--- src/rtl/mc_control_fsm.sv ---
// Multi-cycle control sequencer for the 16-bit CPU: fetch/decode/execute/memory/writeback,
// with PC controls, memory handshake, datapath enables and a retired-instruction counter.
module mc_control_fsm #(
  parameter int unsigned CNT_W = 16
) (
  input  logic             clk,
  input  logic             reset,
  input  logic [15:0]      instr,
  input  logic             zero,
  input  logic             mem_ack,
  input  logic             resume,
  output logic             mem_req,
  output logic             mem_we,
  output logic             ir_load,
  output logic             inc_PC,
  output logic             pc_src,
  output logic             halt,
  output logic             reg_we,
  output logic [2:0]       alu_op,
  output logic             alu_src_imm,
  output logic             wb_sel,
  output logic             illegal,
  output logic [2:0]       state,
  output logic [CNT_W-1:0] retired
);

  typedef enum logic [2:0] {
    StFetch  = 3'd0,
    StDecode = 3'd1,
    StExec   = 3'd2,
    StMem    = 3'd3,
    StWb     = 3'd4,
    StHalt   = 3'd7
  } state_e;

  typedef enum logic [3:0] {
    OpNop  = 4'h0,
    OpAdd  = 4'h1,
    OpSub  = 4'h2,
    OpAnd  = 4'h3,
    OpOr   = 4'h4,
    OpXor  = 4'h5,
    OpAddi = 4'h6,
    OpLd   = 4'h7,
    OpSt   = 4'h8,
    OpBeq  = 4'h9,
    OpBne  = 4'hA,
    OpJmp  = 4'hB,
    OpIllC = 4'hC,
    OpIllD = 4'hD,
    OpIllE = 4'hE,
    OpHlt  = 4'hF
  } opcode_e;

  state_e           state_q, state_d;
  logic [CNT_W-1:0] retired_q;
  logic             illegal_q;
  logic             retire;
  logic             set_illegal;
  opcode_e          op;

  assign op = opcode_e'(instr[15:12]);

  // Operand/immediate fields are consumed by the datapath, not here.
  logic unused_instr;
  assign unused_instr = ^instr[11:0];

  always_comb begin
    state_d     = state_q;
    retire      = 1'b0;
    set_illegal = 1'b0;
    mem_req     = 1'b0;
    mem_we      = 1'b0;
    ir_load     = 1'b0;
    inc_PC      = 1'b0;
    pc_src      = 1'b0;
    halt        = 1'b0;
    reg_we      = 1'b0;
    alu_op      = 3'd0;
    alu_src_imm = 1'b0;
    wb_sel      = 1'b0;

    case (state_q)
      StFetch: begin
        mem_req = 1'b1;
        if (mem_ack) begin
          ir_load = 1'b1;
          inc_PC  = 1'b1;
          state_d = StDecode;
        end
      end
      StDecode: state_d = StExec;
      StExec: begin
        case (op)
          OpAdd, OpSub, OpAnd, OpOr, OpXor: begin
            alu_op  = instr[14:12] - 3'd1;
            state_d = StWb;
          end
          OpAddi: begin
            alu_src_imm = 1'b1;
            state_d     = StWb;
          end
          // Effective address is rs + imm through the ALU.
          OpLd, OpSt: begin
            alu_src_imm = 1'b1;
            state_d     = StMem;
          end
          OpBeq: begin
            alu_op  = 3'd1;
            pc_src  = zero;
            state_d = StFetch;
            retire  = 1'b1;
          end
          OpBne: begin
            alu_op  = 3'd1;
            pc_src  = ~zero;
            state_d = StFetch;
            retire  = 1'b1;
          end
          OpJmp: begin
            pc_src  = 1'b1;
            state_d = StFetch;
            retire  = 1'b1;
          end
          OpNop: begin
            state_d = StFetch;
            retire  = 1'b1;
          end
          OpHlt: begin
            state_d = StHalt;
            retire  = 1'b1;
          end
          default: begin
            set_illegal = 1'b1;
            state_d     = StHalt;
          end
        endcase
      end
      StMem: begin
        mem_req = 1'b1;
        mem_we  = (op == OpSt);
        if (mem_ack) begin
          if (op == OpSt) begin
            state_d = StFetch;
            retire  = 1'b1;
          end else begin
            state_d = StWb;
          end
        end
      end
      StWb: begin
        reg_we  = 1'b1;
        wb_sel  = (op == OpLd);
        state_d = StFetch;
        retire  = 1'b1;
      end
      StHalt: begin
        halt = 1'b1;
        if (resume) state_d = StFetch;
      end
      default: state_d = StFetch;
    endcase
  end

  always_ff @(posedge clk) begin
    if (reset) begin
      state_q   <= StFetch;
      retired_q <= '0;
      illegal_q <= 1'b0;
    end else begin
      state_q <= state_d;
      if (retire)      retired_q <= retired_q + CNT_W'(1);
      if (set_illegal) illegal_q <= 1'b1;
    end
  end

  assign state   = state_q;
  assign retired = retired_q;
  assign illegal = illegal_q;

endmodule

--- config.mk ---
export PLATFORM = asap7
export DESIGN_NAME = mc_control_fsm
export DESIGN_NICKNAME = d
export VERILOG_FILES = /design/src/rtl/mc_control_fsm.sv
export SDC_FILE = /design/constraint.sdc
export NUM_CORES = 1
export LEC_CHECK = 0
export BUFFER_PORTS_ARGS = -buffer_cell BUFx3_ASAP7_75t_R
export CAP_MARGIN = 30
export CORE_ASPECT_RATIO = 1.75
export CORE_MARGIN = 1
export CORE_UTILIZATION = 45
export CORNER = TC
export DETAILED_ROUTE_END_ITERATION = 8
export HOLD_SLACK_MARGIN = 5.0
export PLACE_DENSITY = 0.74
export SKIP_CTS_REPAIR_TIMING = 1
export SYNTH_ARGS = -nofsm -noshare
export SYNTH_HDL_FRONTEND = slang
export SYNTH_SLANG_ARGS = --single-unit
--- constraint.sdc ---
# times in ps, capacitances in fF
create_clock -name clk -period 380 [get_ports clk]
set_clock_uncertainty 15 [all_clocks]
set_input_delay 76 -clock clk [delete_from_list [all_inputs] [get_ports clk]]
set_output_delay 76 -clock clk [all_outputs]
set_load 10 [all_outputs]
--- asap7_excerpts/config.mk ---
# Some lines of asap7/config.mk
# A value set with ?= is a default, which the design's own settings replace.
export DONT_USE_CELLS          = *x1p*_ASAP7* *xp*_ASAP7*
export DONT_USE_CELLS          += SDF* ICG*
export IO_PLACER_H             ?= M4
export IO_PLACER_V             ?= M5
export MIN_ROUTING_LAYER       ?= M2
export MIN_CLK_ROUTING_LAYER   ?= M4
export MAX_ROUTING_LAYER       ?= M7
--- asap7_excerpts/tech.lef ---
# Some lines of asap7/lef/asap7_tech_1x_201209.lef
LAYER M1
  TYPE ROUTING ;
  DIRECTION VERTICAL ;
  PITCH 0.036 ;
  WIDTH 0.018 ;
END M1
LAYER M2
  TYPE ROUTING ;
  DIRECTION HORIZONTAL ;
  WIDTH 0.018 ;
  PITCH 0.045 0.036 ;
END M2
LAYER M3
  TYPE ROUTING ;
  DIRECTION VERTICAL ;
  PITCH 0.036 ;
  WIDTH 0.018 ;
END M3
LAYER M4
  TYPE ROUTING ;
  DIRECTION HORIZONTAL ;
  PITCH 0.048 ;
  WIDTH 0.024 ;
END M4
LAYER M5
  TYPE ROUTING ;
  DIRECTION VERTICAL ;
  PITCH 0.048 ;
  WIDTH 0.024 ;
END M5
LAYER M6
  TYPE ROUTING ;
  DIRECTION HORIZONTAL ;
  PITCH 0.064 ;
  WIDTH 0.032 ;
END M6
LAYER M7
  TYPE ROUTING ;
  DIRECTION VERTICAL ;
  PITCH 0.064 ;
  WIDTH 0.032 ;
  TYPE ROUTING ;
  DIRECTION VERTICAL ;
END M7
# Some lines of asap7/lef/asap7sc7p5t_28_R_1x_220121a.lef
SITE asap7sc7p5t
  CLASS CORE ;
  SIZE 0.054 BY 0.270 ;
END asap7sc7p5t
--- asap7_excerpts/setRC.tcl ---
# Some lines of asap7/setRC.tcl
# kohm/um and fF/um, for estimates until the routed wires are extracted.
set_layer_rc -layer M2 -resistance 4.62311E-02 -capacitance 1.84542E-01
set_layer_rc -layer M3 -resistance 3.63251E-02 -capacitance 1.53955E-01
set_layer_rc -layer M4 -resistance 2.03083E-02 -capacitance 1.89434E-01
set_layer_rc -layer M5 -resistance 1.93005E-02 -capacitance 1.71593E-01
set_layer_rc -layer M6 -resistance 1.18619E-02 -capacitance 1.76146E-01
set_layer_rc -layer M7 -resistance 1.25311E-02 -capacitance 1.47030E-01
set_wire_rc -signal -resistance 3.23151E-02 -capacitance 1.73323E-01
set_wire_rc -clock -resistance 5.13971E-02 -capacitance 1.44549E-01
--- asap7_excerpts/cells.lib ---
/* Parts of the Liberty data used for synthesis and timing (excerpt, values as in the source).
   Cells: for some kinds of gate, the type with the most total area after synthesis of run 1. Some
   cells of the worst setup path after layout of run 1 are included. Delay tables are given for some
   arcs of that path, cut to the rows and columns near its slews and loads. Units and nominal
   conditions, the same in each file, are given once. Other cells, attributes and tables are
   omitted. */
/* asap7/lib/NLDM/asap7sc7p5t_INVBUF_RVT_TT_nldm_220122.lib.gz */
library (asap7sc7p5t_INVBUF_RVT_TT_nldm_211120) {
  delay_model : table_lookup;
  capacitive_load_unit (1,ff);
  leakage_power_unit : "1pW";
  time_unit : "1ps";
  voltage_unit : "1V";
  nom_temperature : 25;
  nom_voltage : 0.7;
  operating_conditions (PVT_0P7V_25C) {
    process : 1;
    temperature : 25;
    voltage : 0.7;
  }
  lu_table_template (delay_template_7x7_x1) {
    variable_1 : input_net_transition;
    variable_2 : total_output_net_capacitance;
  }
  cell (BUFx3_ASAP7_75t_R) {
    area : 0.08748;
    pin (Y) {
      direction : output;
      function : "A";
      timing () {
        related_pin : "A";
        timing_sense : positive_unate;
        timing_type : combinational;
        cell_rise (delay_template_7x7_x1) {
          index_1 ("10, 20, 40");
          index_2 ("5.76, 11.52");
          values ( \
            "23.7218, 31.6066", \
            "26.961, 34.7612", \
            "32.3295, 40.228" \
          );
        }
      }
    }
    pin (A) {
      direction : input;
      capacitance : 0.62959;
      rise_capacitance : 0.62959;
      fall_capacitance : 0.629566;
    }
  }
  cell (INVx1_ASAP7_75t_R) {
    area : 0.04374;
    leakage_power () {
      value : 51.1588;
    }
    pin (Y) {
      direction : output;
      function : "!A";
      timing () {
        related_pin : "A";
        timing_sense : negative_unate;
        timing_type : combinational;
        cell_rise (delay_template_7x7_x1) {
          index_1 ("40, 80, 160");
          index_2 ("2.88, 5.76, 11.52");
          values ( \
            "28.2361, 39.9619, 62.513", \
            "38.7407, 54.3196, 77.9532", \
            "53.061, 74.7708, 106.1" \
          );
        }
      }
    }
    pin (A) {
      direction : input;
      capacitance : 0.619928;
      rise_capacitance : 0.619928;
      fall_capacitance : 0.619647;
    }
  }
}
/* asap7/lib/NLDM/asap7sc7p5t_SEQ_RVT_TT_nldm_220123.lib */
library (asap7sc7p5t_SEQ_RVT_TT_nldm_220123) {
  lu_table_template (delay_template_7x7) {
    variable_1 : input_net_transition;
    variable_2 : total_output_net_capacitance;
  }
  cell (DFFHQNx1_ASAP7_75t_R) {
    area : 0.2916;
    leakage_power () {
      value : 229.737;
    }
    pin (QN) {
      direction : output;
      function : "IQN";
      timing () {
        related_pin : "CLK";
        timing_sense : non_unate;
        timing_type : rising_edge;
        cell_fall (delay_template_7x7) {
          index_1 ("10, 20, 40");
          index_2 ("1.44, 2.88, 5.76, 11.52");
          values ( \
            "52.3665, 60.6831, 73.1098, 93.7363", \
            "55.6394, 63.9543, 76.3841, 97.0178", \
            "61.2689, 69.5821, 82.014, 102.663" \
          );
        }
      }
    }
    pin (CLK) {
      direction : input;
      capacitance : 0.474736;
      rise_capacitance : 0.474467;
      fall_capacitance : 0.474736;
    }
    pin (D) {
      direction : input;
      capacitance : 0.558822;
      rise_capacitance : 0.558822;
      fall_capacitance : 0.555706;
    }
    ff (IQN,IQNN) {
      clocked_on : "CLK";
      next_state : "!D";
    }
  }
}
/* asap7/lib/NLDM/asap7sc7p5t_SIMPLE_RVT_TT_nldm_211120.lib.gz */
library (asap7sc7p5t_SIMPLE_RVT_TT_nldm_211120) {
  lu_table_template (delay_template_7x7_x1) {
    variable_1 : input_net_transition;
    variable_2 : total_output_net_capacitance;
  }
  cell (AND2x2_ASAP7_75t_R) {
    area : 0.08748;
    leakage_power () {
      value : 149.786;
    }
    pin (Y) {
      direction : output;
      function : "(A * B)";
    }
    pin (A) {
      direction : input;
      capacitance : 0.483326;
      rise_capacitance : 0.483326;
      fall_capacitance : 0.470103;
    }
    pin (B) {
      direction : input;
      capacitance : 0.526322;
      rise_capacitance : 0.526025;
      fall_capacitance : 0.526322;
    }
  }
  cell (AND3x1_ASAP7_75t_R) {
    area : 0.08748;
    pin (Y) {
      direction : output;
      function : "(A * B * C)";
      timing () {
        related_pin : "B";
        timing_sense : positive_unate;
        timing_type : combinational;
        cell_rise (delay_template_7x7_x1) {
          index_1 ("40, 80, 160");
          index_2 ("5.76, 11.52");
          values ( \
            "52.5282, 75.4107", \
            "58.6928, 81.8073", \
            "67.0659, 90.2441" \
          );
        }
      }
    }
    pin (A) {
      direction : input;
      capacitance : 0.589755;
      rise_capacitance : 0.589102;
      fall_capacitance : 0.589755;
    }
    pin (B) {
      direction : input;
      capacitance : 0.553015;
      rise_capacitance : 0.553015;
      fall_capacitance : 0.541101;
    }
    pin (C) {
      direction : input;
      capacitance : 0.55229;
      rise_capacitance : 0.55229;
      fall_capacitance : 0.539277;
    }
  }
  cell (AND4x2_ASAP7_75t_R) {
    area : 0.11664;
    pin (Y) {
      direction : output;
      function : "(A * B * C * D)";
      timing () {
        related_pin : "C";
        timing_sense : positive_unate;
        timing_type : combinational;
        cell_rise (delay_template_7x7_x1) {
          index_1 ("20, 40, 80");
          index_2 ("1.44, 2.88");
          values ( \
            "38.2882, 43.0265", \
            "41.8059, 46.535", \
            "47.6268, 52.4955" \
          );
        }
      }
    }
    pin (A) {
      direction : input;
      capacitance : 0.594102;
      rise_capacitance : 0.593134;
      fall_capacitance : 0.594102;
    }
    pin (B) {
      direction : input;
      capacitance : 0.551155;
      rise_capacitance : 0.551155;
      fall_capacitance : 0.540222;
    }
    pin (C) {
      direction : input;
      capacitance : 0.548683;
      rise_capacitance : 0.548683;
      fall_capacitance : 0.536434;
    }
    pin (D) {
      direction : input;
      capacitance : 0.565816;
      rise_capacitance : 0.565816;
      fall_capacitance : 0.553128;
    }
  }
}
* Word-level counts from Yosys, hierarchy flattened
Cells that the tools add are included.
** Storage, ports and cells
- Flip-flop bits (word level) :: 20
** Operators by class
- $add $sub $neg :: 2
- Equal/unequal tests :: 20
- Multiplexer cells :: 25
- Bitwise logic cells :: 1
- Reductions and logical operators :: 12
** Operators by type and width (count)
- $eq 4x4->1 const B :: 5
- $add 16x1->16 const B :: 1
- $eq 4x3->1 const B :: 4
- $mux 1 :: 15
- $mux 3 :: 5
- $pmux 3 s5 :: 1
- $reduce_or 13->1 :: 1
- $reduce_or 5->1 :: 2
- $pmux 3 s3 :: 1
- $eq 4x2->1 const B :: 2
- $eq 3x2->1 const B :: 2
- $eq 3x3->1 const B :: 2
- $ne 2x2->1 const B :: 3
- $pmux 1 s3 :: 2
- $pmux 3 s2 :: 1
- $reduce_or 2->1 :: 3
- $reduce_or 6->1 :: 1
- $eq 4x1->1 const B :: 1
- $logic_not 4->1 :: 1
- $reduce_or 4->1 :: 1
- $eq 3x1->1 const B :: 1
- $logic_not 3->1 :: 1
- $reduce_and 3->1 :: 1
- $reduce_or 3->1 :: 1
- 2 further kinds :: 2

* Depth between registers and ports, before layout
Gate-level depths: netlist of run 1.
- Word-level depth :: 4
- Mapped depth :: 9
- Depth with buffers taken out :: 6

* Worst setup path after synthesis of run 1
No wires, ideal clock.
- Path kind :: register to output
- Start point :: reg state_q[1], in the netlist state[1]
- End point :: out pc_src
- Arrival :: 257.7 ps
- Setup slack :: 31.3 ps
- Stages on the path, launching flop included :: 4
- Cell sequence :: DFFHQNx1 INVx1 AND3x1 AND4x1
** Between the ends
- Cells in the longest elaborated chain, start to end :: 2
** Ends and longest elaborated chain
- start: declaration :: RTL line 55 : state_e state_q, state_d;
- start signal: assignment :: RTL line 167 : state_q <= StFetch;
- start signal: assignment :: RTL line 171 : state_q <= state_d;
- $eq 3x2->1 :: RTL line 83 : case (state_q)
- $mux 1 :: RTL line 83
- end: declaration :: RTL line 16 : output logic pc_src,
No other way between the ends.

* Worst setup path in the final report of run 1
- Start point :: reg state_q[1], in the netlist state[1]
- End point :: out alu_op[2]
** Between the ends
- Cells in the longest elaborated chain, start to end :: 2
** Ends and longest elaborated chain
- $eq 3x2->1 :: RTL line 83
- $mux 3 :: RTL line 83
- end: declaration :: RTL line 19 : output logic [2:0] alu_op,
No other way between the ends.

* Cells and area after synthesis of run 1, for the excerpt's cell types
** Cells by type
- DFFHQNx1 :: count 20, area of all instances 5.832 um2
- AND2x2 :: count 14, area of all instances 1.225 um2
- INVx1 :: count 25, area of all instances 1.094 um2
- AND3x1 :: count 12, area of all instances 1.050 um2
- AND4x2 :: count 4, area of all instances 0.467 um2
- BUFx3 :: count 1, area of all instances 0.087 um2
- types not in the excerpt (26) :: count 85, area of all instances 9.273 um2
- total :: count 161, area of all instances 19.027 um2

* Worst setup path after layout of run 1, arc by arc
With extracted wires. A load is pins plus wire; the timer also models wire resistance, so a delay can differ from the table's value at that load.
** Start of the path
- Path kind :: register to output
- Clock arrival at the launching flip-flop :: 47.8 ps
** Arc by arc
- DFFHQNx1 :: pins CLK->QN, edges rise->fall, wire delay to the input 0.0 ps, input transition 37.0 ps, fanout 5, load 3.74 fF, cell delay 72.2 ps, output arrival 119.9 ps
- INVx1 :: pins A->Y, edges fall->rise, wire delay to the input 0.7 ps, input transition 42.0 ps, fanout 5, load 3.71 fF, cell delay 32.1 ps, output arrival 152.7 ps
- AND3x1 :: pins B->Y, edges rise->rise, wire delay to the input 0.2 ps, input transition 41.5 ps, fanout 8, load 5.87 fF, cell delay 52.7 ps, output arrival 205.6 ps
- AND4x2 :: pins C->Y, edges rise->rise, wire delay to the input 1.0 ps, input transition 59.4 ps, fanout 1, load 0.86 fF, cell delay 42.7 ps, output arrival 249.3 ps
- BUFx3 :: pins A->Y, edges rise->rise, wire delay to the input 0.1 ps, input transition 14.4 ps, fanout 1, load 10.15 fF, cell delay 30.6 ps, output arrival 280.0 ps
** End of the path
- Arrival :: 280.9 ps
- Required time :: 289.0 ps
- Setup slack :: 8.1 ps

==> out/summary.txt, run 1 <==
Worst vdd ir - 3236 µV
Reg-to-Reg Start - retired[8]
Sequential-to-total area share from yosys stat - 30.65%
Power per cell area - 9953 mW/mm²
First DRT Iteration DRCs - 31
Fill count - 251
Drt pass-1 iters - 4
Gr ovfl total - 0
DP Cell Count - 257
CTS tree - built
Critical path peak fanout - 8
Fin crit period - 371.9 ps
Routed WL per cell - 1.511 µm
Yosys top cell area share - 30.65%
Die area - 73.31 µm²
Setup Crit Path Kind - reg2out
Final Cycle Share - 97.87%
Initial Util - 46.77%
Critical Path Source Type - flop
Global-route wire length before repair - 669 µm
Number of routed nets with antenna violations - 0
M4 wire length - 37 µm
Synth Register Bits - 20
Fin nets - 222
Mean Syn Cell Area - 0.1182 µm²
Status - completed
Clock Sinks - 20
Slew HR - 60.24%
FF+latch area - 5.832 µm²
Clock buffer depth - 2
RSZ-0062 raised after global routing - false
Commonest cells in the netlist - INVx1, DFFHQNx1, AND2x2, AND3x1, OR3x1
Final Hold Viols - 0
Total core area - 40.68 µm²
Most frequent cell after synthesis - INVx1
Commonest register cell after synthesis - DFFHQNx1
Distinct cells, synth - 32
Post-synth net total - 182
Setup crit end kind - primary output
Final Setup Violations - 0
Vias - 1487
Vias per cell - 5.676
H-tree depth - 1
CTS Buf Count - 3
Worst-path clk slew - 37 ps
Top Metal Used - M5
Die Ht - 10.60 µm
Finished Layout Cells - 262
Post-DP HPWL - 323.9 µm
Worst Max-Slew Pin Slew - 127.2 ps
Netlist Area Pre-Place - 19.03 µm²
Post-Route Utilization - 59.03%
Yosys top cell by area - DFFHQNx1
DRT M2 WL - 128 µm
Synth Instances - 161
Routability cong. - 0.5650
Antenna diodes - 0
Crit path from - state[1]
Ys Warns - 1
Clk root buf - BUFx2
Hold path startpoint - reset
Lkg Pwr - 0.02467 µW
Max-Cap Viols - 0
Area grow syn2layout - 26.21%
I/O Pins - 53
Largest net degree at the start of global routing - 20
Clock latency at the later pin of the worst-skew pair - 48 ps
Fmax - 2689 MHz
Total negative slack - 0 ps
Crit path DAT - 281 ps
DRT Wirelength - 396 µm
Row cnt - 31
# DRC - 0
CP Data Required Time - 289 ps
Min-Delay Path Class - in2reg
Largest cells by area after synthesis - DFFHQNx1, AND2x2, INVx1
Area occupied by multi-input gates - 10.99 µm²
Flop-to-flop setup slack - 53 ps
Min Hold Slack - 18.58 ps
Vias in the first global route - 1554
Async SR Flop Fraction - 0%
Fraction of layout cells with a size suffix above 1 - 47.50%
M3 wire length - 213 µm
GRT Util Overall - 6.902%
Max-slew violations - 0
Die X - 6.915 µm
Port Buffer Count - 40
==> layout make-up <==
class | instances | share of cell area (%)
repair buffers | 44 | 16.03
inverters | 27 | 5.161
clock buffers | 3 | 0.9107
well taps | 62 | 7.529
multi-input cells | 105 | 45.78
clock inverters | 1 | 0.3036
flip-flops and latches | 20 | 24.29
==> where the power goes <==
group / internal, µW / switching (µW)
clock network: 9.30 / 19.8
registers: 71.6 / 10.3
logic: 46.8 / 81.2
total: 128 / 111
==> per-layer routing <==
metal | GRT usage [%] | up-vias
M3 | 15.67 | 73
M6 | 0 | 0
M5 | 2.677 | 0
M1 | - | 616
M4 | 3.506 | 25
M7 | 0 | -
M2 | 11.47 | 773
==> flip-flops by register name (all words and copies together) (netlist names) <==
| register | cells |
|---|---|
| retired | 16 |
| state | 3 |
| illegal | 1 |
==> worst paths after layout <==
| check | endpoint | cells past startpoint |
|---|---|---|
| worst min-delay path | retired[12] | 2 |
| worst min register to register | illegal | 2 |
| worst max register to register | retired[15] | 6 |
| worst max-delay path | alu_op[2] | 4 |
==> stage by stage <==
stage,instance area [µm²],power [µW],setup WS [ps]
2_1_floorplan,19.03,188.6,31.33
3_3_place_gp,23.63,210.3,37.71
3_5_place_dp,23.63,211.1,32.59
4_1_cts,23.93,238.5,2.560
5_1_grt,24.01,246.0,4.722
6_report,24.01,239.0,8.075
==> cells in the final DEF (no fill, tap or decap), types with 2 or more instances in the layout <==
master,n
AND4x1,3
BUFx3,44
AO21x1,7
OR2x2,3
OA211x2,2
AO21x2,2
AND4x2,4
BUFx2,3
XNOR2x1,2
OR4x1,4
INVx1,25
OR3x1,9
NAND2x1,7
AND3x2,5
OA21x2,7
DFFHQNx1,20
OAI21x1,8
AND2x2,14
OR5x1,3
XNOR2x2,5
AND3x1,12
==> worst max-delay path, cell delays in order, from the launching register on <==
cell      delay, ps
DFFHQNx1         72
INVx1            32
AND3x1           53
AND4x2           43
BUFx3            31
==> cells by family (layout without fill, tap and decap cells) <==
kind of cell	count (synthesis)	in the layout	synth area share [%]
AO/OA/AOI/OAI	30	30	17.16
AND/OR/NAND/NOR	67	67	33.79
XOR/XNOR	7	7	6.054
adder cells (fa/ha/maj)	1	1	0.7663
buffers and inverters	36	75	11.57
flip-flops	20	20	30.65
(Power assumes the default switching activity.)
==> inputs of run 2 (changes only) <==
--- a/config.mk
+++ b/config.mk
@@ -5,6 +5,7 @@
 export SDC_FILE = /design/constraint.sdc
 export NUM_CORES = 1
 export LEC_CHECK = 0
+export ABC_AREA = 1
 export BUFFER_PORTS_ARGS = -buffer_cell BUFx3_ASAP7_75t_R
 export CAP_MARGIN = 30
 export CORE_ASPECT_RATIO = 1.75
@@ -13,7 +14,7 @@
 export CORNER = TC
 export DETAILED_ROUTE_END_ITERATION = 8
 export HOLD_SLACK_MARGIN = 5.0
-export PLACE_DENSITY = 0.74
+export PLACE_DENSITY = 0.72
 export SKIP_CTS_REPAIR_TIMING = 1
 export SYNTH_ARGS = -nofsm -noshare
 export SYNTH_HDL_FRONTEND = slang
==> run 2 against run 1 <==
Net effect:
- final cell count increased by 17%
- worst setup slack better by 9.2 ps
- global-route usage shrank 0.83 points
- combinational power grew 27%
- utilization is 1.5 points lower
- power up 16%
- clock power is 4% higher
- die area rose by 16%
- first-iteration DRC count is 35% lower
- critical path depth unchanged
- synthesized cell count rose by 24%
- highest routed layer unchanged
==> out/summary.txt, run 2 <==
First DRT Iteration DRCs - 20 (was 31)
Initial Util - 47.06% (was 46.77%)
Clock Sinks - 20 (unchanged)
Largest cells by area after synthesis - DFFHQNx1, AOI21x1, NAND2x1 (was DFFHQNx1, AND2x2, INVx1)
DRT Wirelength - 401 µm (was 396 µm)
Die area - 85.09 µm² (was 73.31 µm²)
CP Data Required Time - 289 ps (about the same)
Critical path peak fanout - 8 (unchanged)
Yosys top cell by area - DFFHQNx1 (unchanged)
GRT Util Overall - 6.068% (was 6.902%)
CP cell instances - NAND2x1 > NOR2x1 > AND5x1 > BUFx3 (was INVx1 > AND3x1 > AND4x2 > BUFx3)
Post-DP HPWL - 346.3 µm (was 323.9 µm)
Fraction of layout cells with a size suffix above 1 - 33.89% (was 47.50%)
Crit-path slowest cell - DFFHQNx2 (was DFFHQNx1)
Vias in the first global route - 1705 (was 1554)
Antenna diodes - 0 (unchanged)
Critical Path Source Type - flop (unchanged)
Die Ht - 11.48 µm (was 10.60 µm)
Gr ovfl total - 0 (unchanged)
Synth Register Bits - 20 (unchanged)
Most common cell after layout, fill and taps aside - BUFx3 (unchanged)
Distinct cells, synth - 29 (was 32)
Number of routed nets with antenna violations - 0 (unchanged)
Fin nets - 261 (was 222)
Async SR Flop Fraction - 0% (unchanged)
Clk root buf - BUFx2 (unchanged)
Post-synth net total - 221 (was 182)
Max reg flops - 16 (unchanged)
Slew HR - 68.22% (was 60.24%)
I/O Pins - 53 (unchanged)
Power per cell area - 9781 mW/mm² (was 9953 mW/mm²)
Die X - 7.415 µm (was 6.915 µm)
Ys Warns - 1 (unchanged)
Synth Instances - 200 (was 161)
Max-Cap Viols - 0 (unchanged)
Crit path DAT - 272 ps (was 281 ps)
M3 wire length - 226 µm (was 213 µm)
DRT M2 WL - 137 µm (was 128 µm)
Routability cong. - 0.5295 (was 0.5650)
Netlist Area Pre-Place - 23.10 µm² (was 19.03 µm²)
Min-Delay Path Class - in2reg (unchanged)
DP Cell Count - 303 (was 257)
Max-slew violations - 0 (unchanged)
Final Power - 276.4 µW (was 239.0 µW)
Clock buffer depth - 2 (unchanged)
Setup crit end kind - primary output (unchanged)
Final Cycle Share - 95.45% (was 97.87%)
M4 wire length - 28 µm (was 37 µm)
Commonest register cell after synthesis - DFFHQNx1 (unchanged)
Global-route wire length before repair - 698 µm (was 669 µm)
Vias per cell - 5.228 (was 5.676)
Largest net degree at the start of global routing - 15 (was 20)
Drt pass-1 iters - 2 (was 4)
Fill count - 284 (was 251)
Final Setup Violations - 0 (unchanged)
H-tree depth - 1 (unchanged)
Port Buffer Count - 40 (unchanged)
Total negative slack - 0 ps (unchanged)
Status - completed (unchanged)
Area grow syn2layout - 22.35% (was 26.21%)
Setup Crit Path Kind - reg2out (unchanged)
Vias - 1605 (was 1487)
Yosys top cell area share - 25.25% (was 30.65%)
Commonest cells after routing, fill and taps aside - BUFx3, INVx1, NAND2x1, AOI21x1, NOR2x1 (was BUFx3, INVx1, DFFHQNx1, AND2x2, AND3x1)
Fmax - 2757 MHz (was 2689 MHz)
Worst Max-Slew Pin Slew - 101.7 ps (was 127.2 ps)
RSZ-0062 raised after global routing - false (unchanged)
Mean Syn Cell Area - 0.1155 µm² (was 0.1182 µm²)
# DRC - 0 (unchanged)
CTS tree - built (unchanged)
Worst vdd ir - 4599 µV (was 3236 µV)
Routed WL per cell - 1.306 µm (was 1.511 µm)
CP max stage delay - 78 ps (was 72 ps)
Finished Layout Cells - 307 (was 262)
Sequential-to-total area share from yosys stat - 25.25% (was 30.65%)
Row cnt - 34 (was 31)
Most frequent cell after synthesis - INVx1 (unchanged)
Clock latency at the later pin of the worst-skew pair - 48 ps (about the same)
Total core area - 49.08 µm² (was 40.68 µm²)
Commonest cells in the netlist - INVx1, AOI21x1, NAND2x1, NOR2x1, DFFHQNx1 (was INVx1, DFFHQNx1, AND2x2, AND3x1, OR3x1)
Fin crit period - 362.7 ps (was 371.9 ps)
Lkg Pwr - 0.02598 µW (was 0.02467 µW)
Final Hold Viols - 0 (unchanged)
Worst-path clk slew - 38 ps (was 37 ps)
CTS Buf Count - 3 (unchanged)
run 2: kinds of logic (layout without fill, tap and decap cells):
logic type      count (synthesis)  in the layout  share of synthesized area, %
buf+inv                        43             82                         10.54
simple gates                   82             82                         34.72
flops                          20             20                         25.25
xor+xnor                       11             11                         7.639
compound gates                 44             44                         21.84
run 2: path summary, 6_finish.rpt:
kind,startpoint,to,slack (ps),cells after the start
hold reg to reg,illegal,illegal,52,2
setup / recovery,state[2],alu_op[2],17,4
setup reg to reg,state[1],retired[9],70,8
hold / removal,reset,retired[1],31,2
run 2: cell type report:
class,instances,area [µm²],share of cell area [%]
clock buffers,3,0.2187,0.7740
clock inverters,1,0.07290,0.2580
inverters,38,1.808,6.398
multi-input cells,137,14.83,52.48
flip-flops and latches,20,5.847,20.69
well taps,68,1.983,7.018
repair buffers,40,3.499,12.38
run 2: power by group:
group | internal, µW | total (µW) | switching (µW)
Sequential | 73.3 | 82.8 | 9.54
Combinational | 47.3 | 163 | 116
Clock | 9.32 | 30.2 | 20.8
run 2: metal layers:
metal,up-vias,GRT usage [%],part of all wire [%]
M1,701,-,-
M2,834,11.07,34
M3,57,14.13,56
M4,13,2.128,7.0
M5,0,1.653,2.2
M6,0,0,0
M7,-,0,0
run 2: worst max-delay path, delay by kind of cell (launching register included):
family | cells | cell delay [ps]
and+or+nand+nor | 3 | 111
DFF | 1 | 78
buffers and inverters | 1 | 32
run 2: per-stage QoR:
step / utilization (%) / hold slack (ps) / setup WS, ps / instance area (µm²)
6_report: 57.58 / 31.16 / 17.28 / 28.26
5_1_grt: 57.58 / 29.99 / 5.356 / 28.26
4_1_cts: 57.55 / 31.40 / 9.938 / 28.24
3_5_place_dp: 56.95 / 53.08 / 57.50 / 27.95
3_3_place_gp: 56.95 / 52.86 / 58.61 / 27.95
2_1_floorplan: - / 55.83 / 74.58 / 23.09
==> inputs of run 3 (changes only) <==
--- a/config.mk
+++ b/config.mk
@@ -6,15 +6,15 @@
 export NUM_CORES = 1
 export LEC_CHECK = 0
 export ABC_AREA = 1
-export BUFFER_PORTS_ARGS = -buffer_cell BUFx3_ASAP7_75t_R
 export CAP_MARGIN = 30
 export CORE_ASPECT_RATIO = 1.75
 export CORE_MARGIN = 1
 export CORE_UTILIZATION = 45
 export CORNER = TC
+export CTS_BUF_LIST = BUFx8_ASAP7_75t_R
 export DETAILED_ROUTE_END_ITERATION = 8
+export DONT_BUFFER_PORTS = 1
 export HOLD_SLACK_MARGIN = 5.0
-export PLACE_DENSITY = 0.72
 export SKIP_CTS_REPAIR_TIMING = 1
 export SYNTH_ARGS = -nofsm -noshare
 export SYNTH_HDL_FRONTEND = slang
==> run 3 against run 2 <==
Net effect:
- non-clock buffer count decreased by 37
- via count is 4.3% lower
- critical endpoint is now wb_sel
- maximum frequency shrank 2.2%
- final cell count fell by 12%
- power up 0.13%
- die area unchanged
- largest power group unchanged
- worst setup slack lost 8.0 ps
- highest routed layer unchanged
==> out/summary.txt, run 3 (same netlist as run 2, synthesis figures left out) <==
Status - completed (unchanged)
Critical Path Source Type - flop (unchanged)
CTS Buf Count - 3 (unchanged)
Crit-path slowest cell - DFFHQNx1 (was DFFHQNx2)
Fin nets - 224 (was 261)
Setup crit end kind - primary output (unchanged)
Final Setup Violations - 0 (unchanged)
Fraction of layout cells with a size suffix above 1 - 21.29% (was 33.89%)
DRT Wirelength - 431 µm (was 401 µm)
First DRT Iteration DRCs - 6 (was 20)
Routability cong. - 0.5790 (was 0.5295)
CP max stage delay - 74 ps (was 78 ps)
Switching power - 142.7 µW (was 146.4 µW)
Largest net degree at the start of global routing - 15 (unchanged)
Min Hold Slack - 6.366 ps (was 31.16 ps)
GRT Util Overall - 6.290% (was 6.068%)
I/O Pins - 53 (unchanged)
Gr ovfl total - 0 (unchanged)
Worst vdd ir - 4187 µV (was 4599 µV)
Routed WL per cell - 1.596 µm (was 1.306 µm)
Total core area - 49.08 µm² (unchanged)
Commonest cells after routing, fill and taps aside - INVx1, NAND2x1, AOI21x1, NOR2x1, DFFHQNx1 (was BUFx3, INVx1, NAND2x1, AOI21x1, NOR2x1)
Final Cycle Share - 97.55% (was 95.45%)
Vias per cell - 5.689 (was 5.228)
CTS tree - built (unchanged)
Slew HR - 59.80% (was 68.22%)
Drt pass-1 iters - 2 (unchanged)
Max-Cap Viols - 0 (unchanged)
Max-slew violations - 0 (unchanged)
# DRC - 0 (unchanged)
CP cell instances - INVx3 > AND3x1 > BUFx3 > AND2x2 (was NAND2x1 > NOR2x1 > AND5x1 > BUFx3)
GRT busiest layer - M3 (unchanged)
Initial Util - 47.06% (unchanged)
Die area - 85.09 µm² (unchanged)
Max reg flops - 16 (unchanged)
Min-Delay Path Class - in2reg (unchanged)
Die Ht - 11.48 µm (unchanged)
Critical path peak fanout - 5 (was 8)
Number of routed nets with antenna violations - 0 (unchanged)
Clock Sinks - 20 (unchanged)
Area grow syn2layout - 9.595% (was 22.35%)
Sequential fraction of design power - 30.2% (was 30.0%)
Fin crit period - 370.7 ps (was 362.7 ps)
Clk network pwr share - 18.1% (was 10.9%)
Antenna diodes - 0 (unchanged)
H-tree depth - 1 (unchanged)
Global-route wire length before repair - 699 µm (was 698 µm)
Most common cell after layout, fill and taps aside - INVx1 (was BUFx3)
Final Hold Viols - 0 (unchanged)
Die X - 7.415 µm (unchanged)
Port Buffer Count - 0 (was 40)
Post-DP HPWL - 367.6 µm (was 346.3 µm)
Global routing M4 resource utilization - 3.404% (was 2.128%)
Row cnt - 34 (unchanged)
Routing usage on M2 - 8.947% (was 11.07%)
Worst Max-Slew Pin Slew - 128.6 ps (was 101.7 ps)
Vias in the first global route - 1578 (was 1705)
Worst-path clk slew - 17 ps (was 38 ps)
Fmax - 2698 MHz (was 2757 MHz)
Switching Fraction - 51.56% (was 52.97%)
M3 Use GR - 15.56% (was 14.13%)
Internal - 134.0 µW (was 129.9 µW)
Vias - 1536 (was 1605)
M4 wire length - 43 µm (was 28 µm)
Design Area, Final - 25.31 µm² (was 28.26 µm²)
Lkg Pwr - 0.02028 µW (was 0.02598 µW)
CP Data Required Time - 289 ps (about the same)
Clock latency at the later pin of the worst-skew pair - 46 ps (was 48 ps)
Clk root buf - BUFx8 (was BUFx2)
Fill count - 290 (was 284)
M3 wire length - 249 µm (was 226 µm)
Power per cell area - 10930 mW/mm² (was 9781 mW/mm²)
Total negative slack - 0 ps (unchanged)
Placed cell areas - 24.71 µm² (was 27.95 µm²)
RSZ-0062 raised after global routing - false (unchanged)
Setup Crit Path Kind - reg2out (unchanged)
Comb power frac - 51.8% (was 59.1%)
Clock buffer depth - 2 (unchanged)
DRT M2 WL - 122 µm (was 137 µm)
Crit path DAT - 280 ps (was 272 ps)
run 3: cell count changes in the layout (fill, tap and decap cells not counted), sizes merged:
cell / change
BUF: -37
run 3: final cells by class:
| class | count | area, µm² | area share [%] |
|---|---|---|---|
| multi-input combinational | 137 | 14.83 | 58.58 |
| clock buffer | 3 | 0.5249 | 2.074 |
| clock inverter | 1 | 0.07290 | 0.2880 |
| tap | 68 | 1.983 | 7.834 |
| timing repair buffer | 3 | 0.2624 | 1.037 |
| sequential | 20 | 5.832 | 23.04 |
| inverter | 38 | 1.808 | 7.143 |
run 3: through the flow:
step	setup slack (ps)	power, µW	cells	utilization, %
global placement	49.34	228.4	266	50.36
CTS	9.297	278.7	270	51.57
global route	4.070	285.4	270	51.57
finish	9.309	276.7	270	51.57
floorplan	74.58	230.2	200	-
detailed placement	48.45	229.8	266	50.36
run 3: worst paths after layout:
kind,cells past startpoint,end,slack [ps],startpoint
worst min register to register,3,retired[15],61,retired[15]
worst min-delay path,1,retired[1],6,reset
worst max-delay path,4,wb_sel,9,state[2]
worst max register to register,7,retired[9],52,state[0]
run 3: critical path: cells and delay by family (launching register included):
| kind | cells | cell delay, ps |
|---|---|---|
| and+or+nand+nor | 2 | 85 |
| DFF | 1 | 74 |
| buffers and inverters | 2 | 71 |
run 3: metal layers:
layer	up-vias	share of wire (%)
M1	627	-
M2	810	28
M3	77	58
M4	22	10
M5	0	3.5
M6	0	0
M7	-	0
run 3: power by group through the flow:
| stage | combinational [µW] | sequential (µW) | clock, µW |
|---|---|---|---|
| 6_report | 143 | 83.5 | 50.0 |
| 3_5_place_dp | 144 | 86.1 | 0 |
| 3_3_place_gp | 143 | 85.7 | 0 |
| 2_1_floorplan | 145 | 84.8 | 0 |
| 5_1_grt | 148 | 84.2 | 53.0 |
| 4_1_cts | 144 | 83.8 | 50.6 |
